--- src/rtl/uart_ctrl_if.sv ---
// CPU bus interface of the UART peripheral: chip select, strobes, address,
// write data, combinational read data and the interrupt request.
interface uart_ctrl_if;
  logic        CS_N;
  logic        RD_N;
  logic        WR_N;
  logic [11:0] Addr;
  logic [31:0] DataIn;
  logic [31:0] DataOut;
  logic        Intr;

  modport master (
    output CS_N, RD_N, WR_N, Addr, DataIn,
    input  DataOut, Intr
  );

  modport slave (
    input  CS_N, RD_N, WR_N, Addr, DataIn,
    output DataOut, Intr
  );
endinterface

--- src/rtl/uart_ctrl.sv ---
// Memory-mapped 8N1 UART peripheral.
// TX path: TX_DEPTH-entry byte FIFO feeding a serial shift FSM.
// RX path: 2-flop synchronizer, mid-bit sampling FSM, single holding register.
// Register map (Addr[3:2]): 0 TXDATA, 1 RXDATA, 2 STATUS (W1C [6:3]), 3 CTRL.
// Optional feature: define UART_LOOPBACK_EN to add CTRL[2] LOOP, which routes
// the internal TX serial stream into the RX synchronizer and parks UART_TXD high.
module uart_ctrl #(
  parameter int CLOCK_FREQ = 50_000_000,
  parameter int BAUD_RATE  = 115_200,
  parameter int TX_DEPTH   = 8
) (
  input  logic       clk,
  input  logic       reset,
  uart_ctrl_if.slave bus,
  output logic       UART_TXD,
  input  logic       UART_RXD
);

  localparam int DIV = CLOCK_FREQ / BAUD_RATE;
  localparam int CW  = $clog2(DIV);
  localparam int AW  = $clog2(TX_DEPTH);
  localparam logic [CW-1:0] DIV_M1 = CW'(DIV - 1);
  localparam logic [CW-1:0] HALF   = CW'(DIV / 2);

  typedef enum logic [1:0] {TX_IDLE, TX_START, TX_DATA, TX_STOP} tx_state_t;
  typedef enum logic [2:0] {RX_IDLE, RX_START, RX_DATA, RX_STOP, RX_WAITHI} rx_state_t;

  // Bus decode
  logic       wr_en;
  logic [1:0] sel;
  logic       wr_tx;
  logic       wr_st;
  logic       wr_ctrl;

  assign wr_en   = ~bus.CS_N & ~bus.WR_N;
  assign sel     = bus.Addr[3:2];
  assign wr_tx   = wr_en & (sel == 2'd0);
  assign wr_st   = wr_en & (sel == 2'd2);
  assign wr_ctrl = wr_en & (sel == 2'd3);

  // Read strobe, upper data bits and undecoded address bits carry no meaning here
  logic unused_bits;
  assign unused_bits = ^{bus.RD_N, bus.Addr[11:4], bus.Addr[1:0], bus.DataIn[31:8]};

  // Control and status state
  logic tx_ie, rx_ie, loop_en;
  logic rx_valid, rx_ovr, rx_ferr, tx_drop;
  logic intr_q;

  // TX FIFO
  logic [7:0]    fifo_mem [TX_DEPTH];
  logic [AW-1:0] wptr, rptr;
  logic [AW:0]   count;
  logic          fifo_full, fifo_empty;
  logic          push, tx_pop, drop_set;

  assign fifo_full  = (count == (AW+1)'(TX_DEPTH));
  assign fifo_empty = (count == '0);
  // A pop on the same edge frees the slot, so a write to a full FIFO is kept
  assign push       = wr_tx & (~fifo_full | tx_pop);
  assign drop_set   = wr_tx & fifo_full & ~tx_pop;

  // FIFO storage: data only, no reset
  always_ff @(posedge clk) begin
    if (push) fifo_mem[wptr] <= bus.DataIn[7:0];
  end

  // FIFO pointers and occupancy
  always_ff @(posedge clk or posedge reset) begin
    if (reset) begin
      wptr  <= '0;
      rptr  <= '0;
      count <= '0;
    end else begin
      if (push)   wptr <= wptr + 1'b1;
      if (tx_pop) rptr <= rptr + 1'b1;
      case ({push, tx_pop})
        2'b10:   count <= count + 1'b1;
        2'b01:   count <= count - 1'b1;
        default: count <= count;
      endcase
    end
  end

  // TX FSM
  tx_state_t     tx_state, tx_next;
  logic [CW-1:0] tx_cnt;
  logic [2:0]    tx_idx;
  logic [7:0]    tx_shift;
  logic          tx_cnt_end;
  logic          tx_line, tx_busy;

  assign tx_cnt_end = (tx_cnt == DIV_M1);

  // TX state register
  always_ff @(posedge clk or posedge reset) begin
    if (reset) tx_state <= TX_IDLE;
    else       tx_state <= tx_next;
  end

  // TX next state; STOP reloads straight into START when more bytes wait
  always_comb begin
    tx_next = tx_state;
    tx_pop  = 1'b0;
    case (tx_state)
      TX_IDLE:  if (!fifo_empty) begin
                  tx_pop  = 1'b1;
                  tx_next = TX_START;
                end
      TX_START: if (tx_cnt_end) tx_next = TX_DATA;
      TX_DATA:  if (tx_cnt_end && tx_idx == 3'd7) tx_next = TX_STOP;
      TX_STOP:  if (tx_cnt_end) begin
                  if (!fifo_empty) begin
                    tx_pop  = 1'b1;
                    tx_next = TX_START;
                  end else begin
                    tx_next = TX_IDLE;
                  end
                end
      default:  tx_next = TX_IDLE;
    endcase
  end

  // TX outputs: serial level and busy flag
  always_comb begin
    tx_line = 1'b1;
    case (tx_state)
      TX_START: tx_line = 1'b0;
      TX_DATA:  tx_line = tx_shift[0];
      default:  tx_line = 1'b1;
    endcase
    tx_busy  = (tx_state != TX_IDLE);
    UART_TXD = tx_line | loop_en;
  end

  // TX bit timer and bit index
  always_ff @(posedge clk or posedge reset) begin
    if (reset) begin
      tx_cnt <= '0;
      tx_idx <= '0;
    end else begin
      if (tx_state == TX_IDLE || tx_cnt_end) tx_cnt <= '0;
      else                                   tx_cnt <= tx_cnt + 1'b1;
      if (tx_state != TX_DATA) tx_idx <= '0;
      else if (tx_cnt_end)     tx_idx <= tx_idx + 1'b1;
    end
  end

  // TX shift register: load on pop, shift LSB-first after each data bit
  always_ff @(posedge clk) begin
    if (tx_pop)                            tx_shift <= fifo_mem[rptr];
    else if (tx_state == TX_DATA && tx_cnt_end) tx_shift <= {1'b0, tx_shift[7:1]};
  end

  // RX input synchronizer; idles high so reset never looks like a start bit
  logic rx_in, rx_meta, rxs;
  assign rx_in = loop_en ? tx_line : UART_RXD;

  always_ff @(posedge clk or posedge reset) begin
    if (reset) begin
      rx_meta <= 1'b1;
      rxs     <= 1'b1;
    end else begin
      rx_meta <= rx_in;
      rxs     <= rx_meta;
    end
  end

  // RX FSM
  rx_state_t     rx_state, rx_next;
  logic [CW-1:0] rx_cnt;
  logic [2:0]    rx_idx;
  logic [7:0]    rx_shift;
  logic [7:0]    rx_byte;
  logic          rx_zero, rx_sample, rx_done, ferr_set;

  assign rx_zero = (rx_cnt == '0);

  // RX state register
  always_ff @(posedge clk or posedge reset) begin
    if (reset) rx_state <= RX_IDLE;
    else       rx_state <= rx_next;
  end

  // RX next state; a start bit that is high again at mid-bit is a glitch
  always_comb begin
    rx_next = rx_state;
    case (rx_state)
      RX_IDLE:   if (!rxs) rx_next = RX_START;
      RX_START:  if (rx_zero) rx_next = rxs ? RX_IDLE : RX_DATA;
      RX_DATA:   if (rx_zero && rx_idx == 3'd7) rx_next = RX_STOP;
      RX_STOP:   if (rx_zero) rx_next = rxs ? RX_IDLE : RX_WAITHI;
      RX_WAITHI: if (rxs) rx_next = RX_IDLE;
      default:   rx_next = RX_IDLE;
    endcase
  end

  // RX sampling strobes
  always_comb begin
    rx_sample = (rx_state == RX_DATA) && rx_zero;
    rx_done   = (rx_state == RX_STOP) && rx_zero && rxs;
    ferr_set  = (rx_state == RX_STOP) && rx_zero && !rxs;
  end

  // RX bit timer: half a bit to mid-start, then a full bit per sample
  always_ff @(posedge clk or posedge reset) begin
    if (reset) begin
      rx_cnt <= '0;
      rx_idx <= '0;
    end else begin
      if (rx_state == RX_IDLE || rx_state == RX_WAITHI) rx_cnt <= HALF;
      else if (rx_zero)                                 rx_cnt <= DIV_M1;
      else                                              rx_cnt <= rx_cnt - 1'b1;
      if (rx_state != RX_DATA) rx_idx <= '0;
      else if (rx_zero)        rx_idx <= rx_idx + 1'b1;
    end
  end

  // RX data path: LSB-first shift and holding register
  always_ff @(posedge clk) begin
    if (rx_sample) rx_shift <= {rxs, rx_shift[7:1]};
    if (rx_done)   rx_byte  <= rx_shift;
  end

  // Sticky status flags; a hardware set outranks a same-edge W1C
  always_ff @(posedge clk or posedge reset) begin
    if (reset) begin
      rx_valid <= 1'b0;
      rx_ovr   <= 1'b0;
      rx_ferr  <= 1'b0;
      tx_drop  <= 1'b0;
    end else begin
      rx_valid <= rx_done              | (rx_valid & ~(wr_st & bus.DataIn[3]));
      rx_ovr   <= (rx_done & rx_valid) | (rx_ovr   & ~(wr_st & bus.DataIn[4]));
      rx_ferr  <= ferr_set             | (rx_ferr  & ~(wr_st & bus.DataIn[5]));
      tx_drop  <= drop_set             | (tx_drop  & ~(wr_st & bus.DataIn[6]));
    end
  end

  // Control register
`ifdef UART_LOOPBACK_EN
  always_ff @(posedge clk or posedge reset) begin
    if (reset) begin
      tx_ie   <= 1'b0;
      rx_ie   <= 1'b0;
      loop_en <= 1'b0;
    end else if (wr_ctrl) begin
      tx_ie   <= bus.DataIn[0];
      rx_ie   <= bus.DataIn[1];
      loop_en <= bus.DataIn[2];
    end
  end
`else
  assign loop_en = 1'b0;

  always_ff @(posedge clk or posedge reset) begin
    if (reset) begin
      tx_ie <= 1'b0;
      rx_ie <= 1'b0;
    end else if (wr_ctrl) begin
      tx_ie <= bus.DataIn[0];
      rx_ie <= bus.DataIn[1];
    end
  end
`endif

  // Registered level interrupt
  always_ff @(posedge clk or posedge reset) begin
    if (reset) intr_q <= 1'b0;
    else       intr_q <= (rx_ie & rx_valid) | (tx_ie & fifo_empty & ~tx_busy);
  end

  assign bus.Intr = intr_q;

  // Combinational read mux
  always_comb begin
    bus.DataOut = '0;
    case (sel)
      2'd1:    bus.DataOut = {24'b0, rx_byte};
      2'd2:    bus.DataOut = {25'b0, tx_drop, rx_ferr, rx_ovr, rx_valid,
                              tx_busy, fifo_empty, fifo_full};
      2'd3:    bus.DataOut = {29'b0, loop_en, rx_ie, tx_ie};
      default: bus.DataOut = '0;
    endcase
  end

endmodule

--- src/flat_wrapper.sv ---
// flat-port wrapper written by rule: the top's interface ports become plain ports
module uart_ctrl_flat 
#(
  parameter int CLOCK_FREQ = 50_000_000,
  parameter int BAUD_RATE  = 115_200,
  parameter int TX_DEPTH   = 8
)
  (clk, reset, UART_TXD, UART_RXD, bus_CS_N, bus_RD_N, bus_WR_N, bus_Addr, bus_DataIn, bus_DataOut, bus_Intr);
  uart_ctrl_if bus_i ();
  input  logic clk;
  input  logic reset;
  output logic UART_TXD;
  input  logic UART_RXD;
  input wire logic [$bits(bus_i.CS_N)-1:0] bus_CS_N;
  input wire logic [$bits(bus_i.RD_N)-1:0] bus_RD_N;
  input wire logic [$bits(bus_i.WR_N)-1:0] bus_WR_N;
  input wire logic [$bits(bus_i.Addr)-1:0] bus_Addr;
  input wire logic [$bits(bus_i.DataIn)-1:0] bus_DataIn;
  output wire logic [$bits(bus_i.DataOut)-1:0] bus_DataOut;
  output wire logic [$bits(bus_i.Intr)-1:0] bus_Intr;
  assign bus_i.CS_N = bus_CS_N;
  assign bus_i.RD_N = bus_RD_N;
  assign bus_i.WR_N = bus_WR_N;
  assign bus_i.Addr = bus_Addr;
  assign bus_i.DataIn = bus_DataIn;
  assign bus_DataOut = bus_i.DataOut;
  assign bus_Intr = bus_i.Intr;
  uart_ctrl #(.CLOCK_FREQ(CLOCK_FREQ), .BAUD_RATE(BAUD_RATE), .TX_DEPTH(TX_DEPTH)) u_core (.clk(clk), .reset(reset), .bus(bus_i), .UART_TXD(UART_TXD), .UART_RXD(UART_RXD));
endmodule
--- config.mk ---
export PLATFORM = ihp-sg13g2
export DESIGN_NAME = uart_ctrl_flat
export DESIGN_NICKNAME = d
export VERILOG_FILES = /design/src/rtl/uart_ctrl_if.sv /design/src/rtl/uart_ctrl.sv /design/src/flat_wrapper.sv
export SDC_FILE = /design/constraint.sdc
export NUM_CORES = 1
export LEC_CHECK = 0
export ABC_AREA = 1
export BUFFER_PORTS_ARGS = -buffer_cell sg13g2_buf_2
export CAP_MARGIN = 30
export CORE_AREA = 35 35 190 193
export CTS_BUF_LIST = sg13g2_buf_16
export CTS_CLUSTER_SIZE = 4
export DETAILED_ROUTE_END_ITERATION = 10
export DIE_AREA = 0 0 225 228
export PLACE_DENSITY = 0.71
export SYNTH_ARGS = -nofsm -noshare
export SYNTH_HDL_FRONTEND = slang
export SYNTH_SLANG_ARGS = --single-unit
--- constraint.sdc ---
create_clock -name clk -period 2.8 [get_ports clk]
set_input_delay 0.14 -clock clk [delete_from_list [all_inputs] [get_ports clk]]
set_output_delay 0.14 -clock clk [all_outputs]
set_load 0.03 [all_outputs]
==> metrics, run 1 <==
#FFs+latches synth=between 100 and 150; DIE AREA=~51000 µm²; first-pass GRT wire length=33.5 mm; max-fanout violation count=1; vias in the first global route=roughly 5300; port buffer count=24; Tapcells=0; Post-CTS Setup Repair Bufs=0; I/O Pins=84; Slew Viols, Final=0; outcome=complete, but fails checks; failing checks=max-fanout violations; clock root buffer master=buf_16; setup slack after layout=between 1 and 1.5 ns; Slew @ Worst Pin=roughly 0.34 ns; final setup fails=0; Clock Pin Slew Worst Setup and Hold Paths=about 0.02 ns; Max FO, Critical Path=8; Worst slew margin=a little under nine tenths; Final Hold Viols=0; number of diodes=0; FP Rows=slightly above 40; Reg-to-Reg End=u_core.fifo_mem[3][3]; most frequent cells in the layout=nand2_1, dfrbpq_1, o21ai_1; LEAKAGE=around 680 nW; fin crit period=~1.8 ns; Max VDD drop=around 0.0075 V; Via density=between 5 and 6; CTS Buffer Depth=3; Post-Syn Area per Cell=between 15 and 20 µm²; initial antenna violation count=0; crit share post-route=63.1%; filler cell count in the final layout=1179; gpl congestion=between 0.5 and 0.6; TritonRoute pass-1 iters=4; fmax=approximately 570 MHz; Clock Latency Late Sink=~0.28 ns; Vias=5143; DR DRC count=0; largest net degree at the start of global routing=17; Cell Area, Synth=around 12000 µm²; synth warn=1; post-route ant nets=0; share of layout cells above drive strength 1=9.66%; PostCTS Resize Cnt=0; clock sink count=136; P per Cell Area=558 nW/µm²; Crit. Startpoint=u_core.tx_cnt[0]; CP endpoint kind=flip-flop; register area share after synthesis=56.5%; Metal4 wire len=between 500 and 600 µm; commonest non-fill, non-tap cell in the layout=nand2_1; Cells after Synth=745; worst path required time=about 3.0 ns; unrepaired setup endpoints after global routing=no; WL Metal2=~11 mm; # hold bufs at CTS=1; core box area=24000 µm²; detailed-route wire length=20.9 mm; Die W=between 200 and 250 µm; Max-Cap Viols=0; CP Class=reg2reg; CTS tree=built; Metal3 Wirelength=9.92 mm; reg-to-reg startpoint=u_core.tx_cnt[0]; Arrival @ worst endpoint=roughly 1.9 ns; GRT Total Usage=roughly 5.5%; H-tree lvl count=5; initial core utilization=around half; hpwl dp=about 15 mm; Hold WC Path Type=in2reg; Routed WL per cell=about 22 µm; setup slack, reg-to-reg=just over 1 ns; clock buffers created by TritonCTS=49; synthesis-to-finish area growth=26.4%; setup tns final=0 ns; Startpoint Class=flip-flop; post-synth cell types=29; Die Span Y=228 µm; total grt overflow=0; Setup Skew=0.00674 ns; pre-CTS setup slack=1.08 ns; crit path capture=u_core.fifo_mem[3][3]; fin nets=976; Starting DRT DRC Count=250; R2R depth=10
-- cell families (layout without fill, tap and decap cells) --
group | after synthesis | count (layout) | synth area share, %
other | 2 | 112 | 0.123
buffers and inverters | 133 | 210 | 8.34
xor gates and xnor gates | 9 | 9 | 1.11
AOI/OAI and AO/OA | 168 | 168 | 13.6
DFF | 136 | 136 | 56.5
and+or+nand+nor | 295 | 295 | 20.1
muxes | 2 | 2 | 0.308
-- flip-flops by register name (all words and copies together), names as in the netlist, 2 cells and up --
register and count:
u_core.tx_cnt 9, u_core.wptr 3, u_core.rx_state 3, u_core.rx_byte 8, u_core.count 4, u_core.fifo_mem 64, u_core.tx_shift 8, u_core.rx_shift 8
u_core.rx_idx 3, u_core.tx_idx 3, u_core.rx_cnt 9, u_core.rptr 3, u_core.tx_state 2
-- stage by stage --
stage               hold WS (ns)  total power (W)  util [%]  instance area, µm²  instances
floorplan                  0.184          0.00458         -               12600        855
global placement           0.184          0.00488      52.7               12600        874
detailed placement         0.184          0.00492      52.7               12600        874
CTS                       0.0321          0.00833      62.2               14900        932
global route              0.0266          0.00865      62.2               14900        932
finish                    0.0473          0.00831      62.2               14900        932
-- worst min-delay path by stage --
stage | slack [ns] | start | cells after the start | endpoint
final | 0.05 | bus_DataIn[1] | 3 | u_core.rx_ie
after detailed placement | 0.18 | u_core.rx_meta | 0 | u_core.rxs
after global routing | 0.03 | bus_DataIn[1] | 3 | u_core.rx_ie
after CTS | 0.03 | bus_DataIn[1] | 3 | u_core.rx_ie
after floorplan | 0.18 | u_core.rx_meta | 0 | u_core.rxs
after global placement | 0.18 | u_core.rx_meta | 0 | u_core.rxs
-- critical path, stage by stage, from the launching register on --
cell and delay, ns:
dfrbpq_1 0.20, nor2b_1 0.12, nand3_1 0.23, nand2_2 0.12, nand2_2 0.09, a21oi_2 0.10, buf_1 0.17, nand3_1 0.25
buf_1 0.22, nand2_1 0.09, o21ai_1 0.06
-- report_power, final --
| part | internal, W | switching (W) |
|---|---|---|
| registers | 0.00349 | 0.000236 |
| clock network | 0.00254 | 0.000840 |
| logic | 0.000459 | 0.000751 |
| total | 0.00649 | 0.00183 |
-- synth_stat cells --
master	count	share of area, %
a21o_1	2	0.22
a21oi_1	33	2.5
a21oi_2	1	0.12
a221oi_1	8	0.98
a22oi_1	11	1.0
and2_1	3	0.23
buf_1	35	2.2
buf_2	10	0.77
buf_4	5	0.62
buf_8	6	1.2
dfrbpq_1	136	56
inv_1	74	3.4
inv_2	3	0.18
mux2_1	2	0.31
nand2_1	146	9.0
nand2_2	8	0.74
nand2b_1	30	2.3
nand3_1	46	3.5
nand3b_1	1	0.11
nand4_1	1	0.092
nor2_1	40	2.5
nor2_2	5	0.46
nor2b_1	3	0.23
nor3_1	12	0.92
o21ai_1	113	8.7
tiehi	1	0.062
tielo	1	0.062
xnor2_1	8	0.98
xor2_1	1	0.12
-- layer usage --
layer | part of all wire (%) | GRT usage (%)
Metal5 | 0 | 0
Metal4 | 2.4 | 0.0169
Metal3 | 47 | 9.61
Metal2 | 50 | 12.8
-- area by class of cell --
type                       instances  area (µm²)  share of cell area, %
sequential                       136        6660                   44.7
multi-input combinational        474        4140                   27.7
clock buffer                      49        2220                   14.9
tie                              112         813                   5.45
timing repair buffer              76         604                   4.05
inverter                          77         425                   2.85
clock inverter                     8        43.5                  0.292
Power figures use the tool's default switching activity.
==> inputs of run 2 (changes only) <==
--- a/config.mk
+++ b/config.mk
@@ -13,7 +13,7 @@
 export CTS_CLUSTER_SIZE = 4
 export DETAILED_ROUTE_END_ITERATION = 10
 export DIE_AREA = 0 0 225 228
-export PLACE_DENSITY = 0.71
+export PLACE_DENSITY = 0.74
 export SYNTH_ARGS = -nofsm -noshare
 export SYNTH_HDL_FRONTEND = slang
 export SYNTH_SLANG_ARGS = --single-unit
==> constraint.sdc (replaced) <==
create_clock -name clk -period 1.6 [get_ports clk]
set_input_delay 0.08 -clock clk [delete_from_list [all_inputs] [get_ports clk]]
set_output_delay 0.08 -clock clk [all_outputs]
set_load 0.03 [all_outputs]
==> run 2 against run 1 <==
The flow still finishes with violations (max-fanout violations). Final area increased by 2.2%. Die area unchanged. Sequential share of layout area fell by 0.95 points. Fmax increased by 19%. Largest power group unchanged. Highest routed layer unchanged.
==> metrics, run 2 (synthesized netlist as in run 1, its figures left out) <==
outcome=complete, but fails checks; failing checks=max-fanout violations; CTS tree=built; net switching power=roughly 0.0033 W; Via density=5.63; Reg-to-Reg End=u_core.fifo_mem[7][7]; combinational share of power=between 10% and 20%; Max VDD drop=~0.014 V; Biggest register=u_core.fifo_mem; Hold Path End=u_core.rx_ovr; core box area=between 20000 and 25000 µm²; Final Hold Viols=0; DIE AREA=~51000 µm²; register area=roughly 6700 µm²; crit share post-route=between 90% and 100%; vias in the first global route=about 5400; fmax=approximately 670 MHz; clock sink count=~140; FP Rows=41; initial core utilization=between 40% and 50%; port buffer count=24; total grt overflow=0; Fin Hold WS=between 0.06 and 0.07 ns; Die Span Y=roughly 230 µm; largest registers=u_core.fifo_mem x64, u_core.rx_cnt x9, u_core.tx_cnt x9; hpwl dp=approximately 16 mm; Setup Skew=~0.0037 ns; gpl congestion=between 0.5 and 0.6; Tapcells=0; fin crit period=1.49 ns; I/O Pins=between 80 and 90; Reg power frac=about 45%; LEAKAGE=666 nW; number of diodes=0; fin nets=1005; clock root buffer master=buf_16; largest net degree at the start of global routing=17; commonest non-fill, non-tap cell in the layout=nand2_1; Hold Startpoint=bus_DataIn[4]; R2R depth=11; Hold WC Path Type=in2reg; share of layout cells above drive strength 1=~11%; Worst slew margin=89.4%; Routed WL per cell=between 20 and 25 µm; Starting DRT DRC Count=about 280; DR DRC count=0; P per Cell Area=slightly below 1000 nW/µm²; CP Class=reg2reg; fin util=a little under two thirds; Vias=~5400; final setup fails=0; filler cell count in the final layout=between 1000 and 1500; switch share=between 20% and 30%; initial antenna violation count=0; max reg flops=64; max-fanout violation count=1; reg-to-reg startpoint=u_core.tx_state[1]; pre-CTS setup slack=approximately 0.094 ns; Arrival @ worst endpoint=1.64 ns; Slew @ Worst Pin=0.267 ns; most frequent cells in the layout=nand2_1, dfrbpq_1, o21ai_1; Max FO, Critical Path=8; Clock Latency Late Sink=between 0.2 and 0.3 ns; Die W=about 230 µm; Int Power=approximately 0.011 W; H-tree lvl count=5; depth of the worst hold-timing path=4; clock buffers created by TritonCTS=around 50; post-route ant nets=0; setup slack, reg-to-reg=0.11 ns; Startpoint Class=flip-flop; CTS Buffer Depth=3; setup slack after layout=0.112 ns; detailed-route wire length=approximately 22 mm; synthesis-to-finish area growth=29.1%; Clk pwr share=between 40 and 50%; CP endpoint kind=flip-flop; Max-Cap Viols=0; worst path required time=1.75 ns; Clock Pin Slew Worst Setup and Hold Paths=~0.02 ns; Slew Viols, Final=0; GRT Total Usage=around 5.7%; first-pass GRT wire length=34.3 mm; multi-input combinational cell area=roughly 4100 µm²; TritonRoute pass-1 iters=4
[run 2: repair_timing]
| action | CTS | global route |
|---|---|---|
| hold buffers | 3 | 0 |
| setup buffers | 0 | 14 |
| gates resized for setup | 0 | 7 |
| endpoints found under the setup margin | 0 | 33 |
| hold endpoints to repair | 3 | 0 |
[run 2: routing by layer]
layer	up-vias	routed length, µm	global-route usage [%]
Metal3	124	10200	9.49
Metal1	2843	-	-
Metal4	0	780	0.0928
Metal2	2440	11200	13.7
Metal5	-	0	0
[run 2: worst max path at each step]
stage | from | to
floorplan | u_core.rx_cnt[0] | u_core.rx_shift[6]
global placement | u_core.tx_cnt[4] | u_core.fifo_mem[1][6]
detailed placement | u_core.tx_state[1] | u_core.fifo_mem[5][7]
CTS | u_core.tx_cnt[4] | u_core.fifo_mem[1][6]
global route | u_core.tx_cnt[4] | u_core.fifo_mem[7][5]
finish | u_core.tx_state[1] | u_core.fifo_mem[7][7]
[run 2: power by group through the flow]
stage               combinational (W)  sequential [W]  clock, W
global route                  0.00247         0.00662   0.00612
floorplan                     0.00161         0.00640         0
detailed placement            0.00209         0.00655         0
global placement              0.00202         0.00653         0
finish                        0.00220         0.00653   0.00592
CTS                           0.00215         0.00653   0.00595
[run 2: cell type report]
class                      count  area share (%)
multi-input combinational    474            27.2
timing repair buffer         105            6.02
tie                          112            5.34
sequential                   136            43.8
inverter                      77            2.79
clock inverter                 8           0.286
clock buffer                  49            14.6
[run 2: critical path, cell delays in order (launching register included)]
cell,delay [ns]
dfrbpq_1,0.18
inv_2,0.05
nor2_1,0.05
inv_1,0.09
nand2_1,0.09
nor2_1,0.12
nand2_2,0.08
a21oi_2,0.16
buf_1,0.14
nand3_1,0.11
buf_1,0.18
o21ai_1,0.11
[run 2: through the flow]
stage | total power [W] | instances | TNS (ns) | area, µm²
2_1_floorplan | 0.00801 | 855 | 0 | 12600
3_3_place_gp | 0.00855 | 887 | 0 | 12800
3_5_place_dp | 0.00865 | 887 | 0 | 12800
4_1_cts | 0.0146 | 947 | 0 | 15100
5_1_grt | 0.0152 | 961 | -0.00426 | 15200
6_report | 0.0146 | 961 | 0 | 15200
==> inputs of run 3 (changes only) <==
--- a/config.mk
+++ b/config.mk
@@ -9,7 +9,7 @@
 export BUFFER_PORTS_ARGS = -buffer_cell sg13g2_buf_2
 export CAP_MARGIN = 30
 export CORE_AREA = 35 35 190 193
-export CTS_BUF_LIST = sg13g2_buf_16
+export CTS_BUF_LIST = sg13g2_buf_4
 export CTS_CLUSTER_SIZE = 4
 export DETAILED_ROUTE_END_ITERATION = 10
 export DIE_AREA = 0 0 225 228
==> run 3 against run 2 <==
Sequential power barely moved. Worst setup slack lost 0.0068 ns. Die area unchanged. The run still ends with max-fanout violations unresolved. Global-route usage down 0.28 points. Final area is 9.3% lower. First-iteration DRC count decreased by 26%.
==> metrics, run 3 (synthesized netlist as in run 1, its figures left out) <==
Worst path depth=11; synthesis-to-finish area growth=17.1%; share of layout cells above drive strength 1=between 10% and 20%; most frequent cells in the layout=nand2_1, dfrbpq_1, o21ai_1; post-route ant nets=0; Clock Pin Slew Worst Setup and Hold Paths=around 0.040 ns; delay-heaviest family, CP=buffers and inverters; first-pass GRT wire length=between 30 and 40 mm; Biggest register=u_core.fifo_mem; filler cell count in the final layout=1308; Max VDD drop=0.0237 V; placed insts=approximately 890; critical path's largest stage delay=around 0.19 ns; vias in the first global route=~5300; detailed-route wire length=approximately 21 mm; net switching power=about 0.0026 W; CTS tree=built; largest registers=u_core.fifo_mem x64, u_core.rx_cnt x9, u_core.tx_cnt x9; Setup Skew=between 0.01 and 0.015 ns; Int Power=approximately 0.0081 W; Tapcells=0; commonest non-fill, non-tap cell in the layout=nand2_1; GRT Total Usage=under 10%; Crit. Startpoint=u_core.tx_state[1]; Arrival @ worst endpoint=roughly 1.7 ns; routing usage on Metal4=0%; Max FO, Critical Path=8; gpl congestion=about 0.54; Clock Latency Late Sink=between 0.3 and 0.4 ns; FP Rows=41; slowest stage cell, crit path=dfrbpq_1; port buffer count=24; initial antenna violation count=0; CP Class=reg2reg; crit path capture=u_core.fifo_mem[7][7]; core box area=24000 µm²; clock root buffer master=buf_4; max reg flops=64; Via density=~5.5; max-fanout violation count=1; GR Layer Usage Metal2=roughly 13%; Routed WL per cell=between 20 and 25 µm; outcome=complete, but fails checks; fin util=between 50 and 60%; R2R depth=11; critical path, cell by cell=inv_2 > nor2_1 > inv_1 > nand2_1 > nor2_1 > nand2_2 > a21oi_2 > buf_1 > nand3_1 > buf_1 > o21ai_1; most used routing layer=Metal2; Vias=roughly 5300; fmax=669 MHz; crit share post-route=93.5%; Clk pwr share=approximately a fifth; Slew Viols, Final=0; I/O Pins=84; Final Hold Viols=0; LEAKAGE=697 nW; Fin Hold WS=around 0.030 ns; initial core utilization=49.2%; hpwl dp=approximately 16 mm; Starting DRT DRC Count=roughly 210; P per Cell Area=around 770 nW/µm²; DIE AREA=between 50000 and 60000 µm²; Die Span Y=228 µm; final setup fails=0; CP endpoint kind=flip-flop; combinational share of power=20.3%; fin crit period=1.50 ns; Finished Layout Cells=965; Startpoint Class=flip-flop; Slew @ Worst Pin=approximately 0.28 ns; setup slack, reg-to-reg=0.10 ns; worst path required time=approximately 1.8 ns; switch share=between 20% and 30%; H-tree lvl count=5; clock sink count=between 100 and 150; Reg power frac=60.9%; Reg-to-Reg End=u_core.fifo_mem[7][7]; reg-to-reg startpoint=u_core.tx_state[1]; largest net degree at the start of global routing=17; Hold WC Path Type=in2reg; fin nets=roughly 1000; Worst slew margin=between 80% and 90%; Metal3 usage=9.32%; TritonRoute pass-1 iters=4; CTS Buffer Depth=3; clock buffers created by TritonCTS=49; number of diodes=0; Max-Cap Viols=0; Buf/Inv on CP=4; Die W=~230 µm; failing checks=max-fanout violations; total grt overflow=0; DR DRC count=0
## run 3: cell count changes in the layout (fill, tap and decap cells not counted), sizes merged
cell,previous run,this run
buf,151,148
dlygate4sd3,3,10
## run 3: cell type report
| class | count | area (µm²) | share of cell area [%] |
|---|---|---|---|
| inverters | 77 | 425 | 3.07 |
| clock inverters | 8 | 43.5 | 0.315 |
| clock buffers | 49 | 711 | 5.15 |
| flip-flops and latches | 136 | 6660 | 48.2 |
| repair buffers | 109 | 1020 | 7.38 |
| multi-input cells | 474 | 4140 | 29.9 |
| tie cells | 112 | 813 | 5.89 |
## run 3: worst min path at each step
stage / start / to / slack, ns / cells after the start
after floorplan: UART_RXD / u_core.rx_meta / 0.13 / 1
after global placement: u_core.rx_meta / u_core.rxs / 0.18 / 0
after detailed placement: u_core.rx_meta / u_core.rxs / 0.18 / 0
after CTS: reset / u_core.tx_cnt[6] / 0.01 / 2
after global routing: bus_DataIn[2] / u_core.fifo_mem[4][2] / 0.005 / 3
final: bus_DataIn[2] / u_core.fifo_mem[4][2] / 0.03 / 3
## run 3: stage by stage
step | worst slack [ns] | TNS [ns] | area, µm² | total power [W]
floorplan | 0.326 | 0 | 12600 | 0.00801
global placement | 0.0918 | 0 | 12800 | 0.00855
detailed placement | 0.0940 | 0 | 12800 | 0.00865
CTS | 0.0730 | 0 | 13700 | 0.0107
global route | -0.00411 | -0.00597 | 13800 | 0.0112
finish | 0.105 | 0 | 13800 | 0.0107
## run 3: timing repair
item	4_1_cts	5_1_grt
hold endpoints to repair	7	1
endpoints found under the setup margin	0	32
gates resized for setup	0	2
setup buffers	0	11
hold buffers	9	1
## run 3: tightest hold or removal path: stages
cell and delay (ns):
buf_2 0.06, inv_1 0.15, o21ai_1 0.10
## run 3: power by group through the flow
| stage | Clock (W) | Sequential (W) | Combinational [W] |
|---|---|---|---|
| floorplan | 0 | 0.00640 | 0.00161 |
| global placement | 0 | 0.00653 | 0.00202 |
| detailed placement | 0 | 0.00655 | 0.00209 |
| CTS | 0.00203 | 0.00650 | 0.00213 |
| global route | 0.00220 | 0.00658 | 0.00244 |
| finish | 0.00201 | 0.00650 | 0.00216 |
## run 3: routing by layer
layer / routed length (µm) / vias to the layer above
Metal4: 404 / 2
Metal1: - / 2856
Metal5: 19 / -
Metal2: 10600 / 2355
Metal3: 9950 / 81
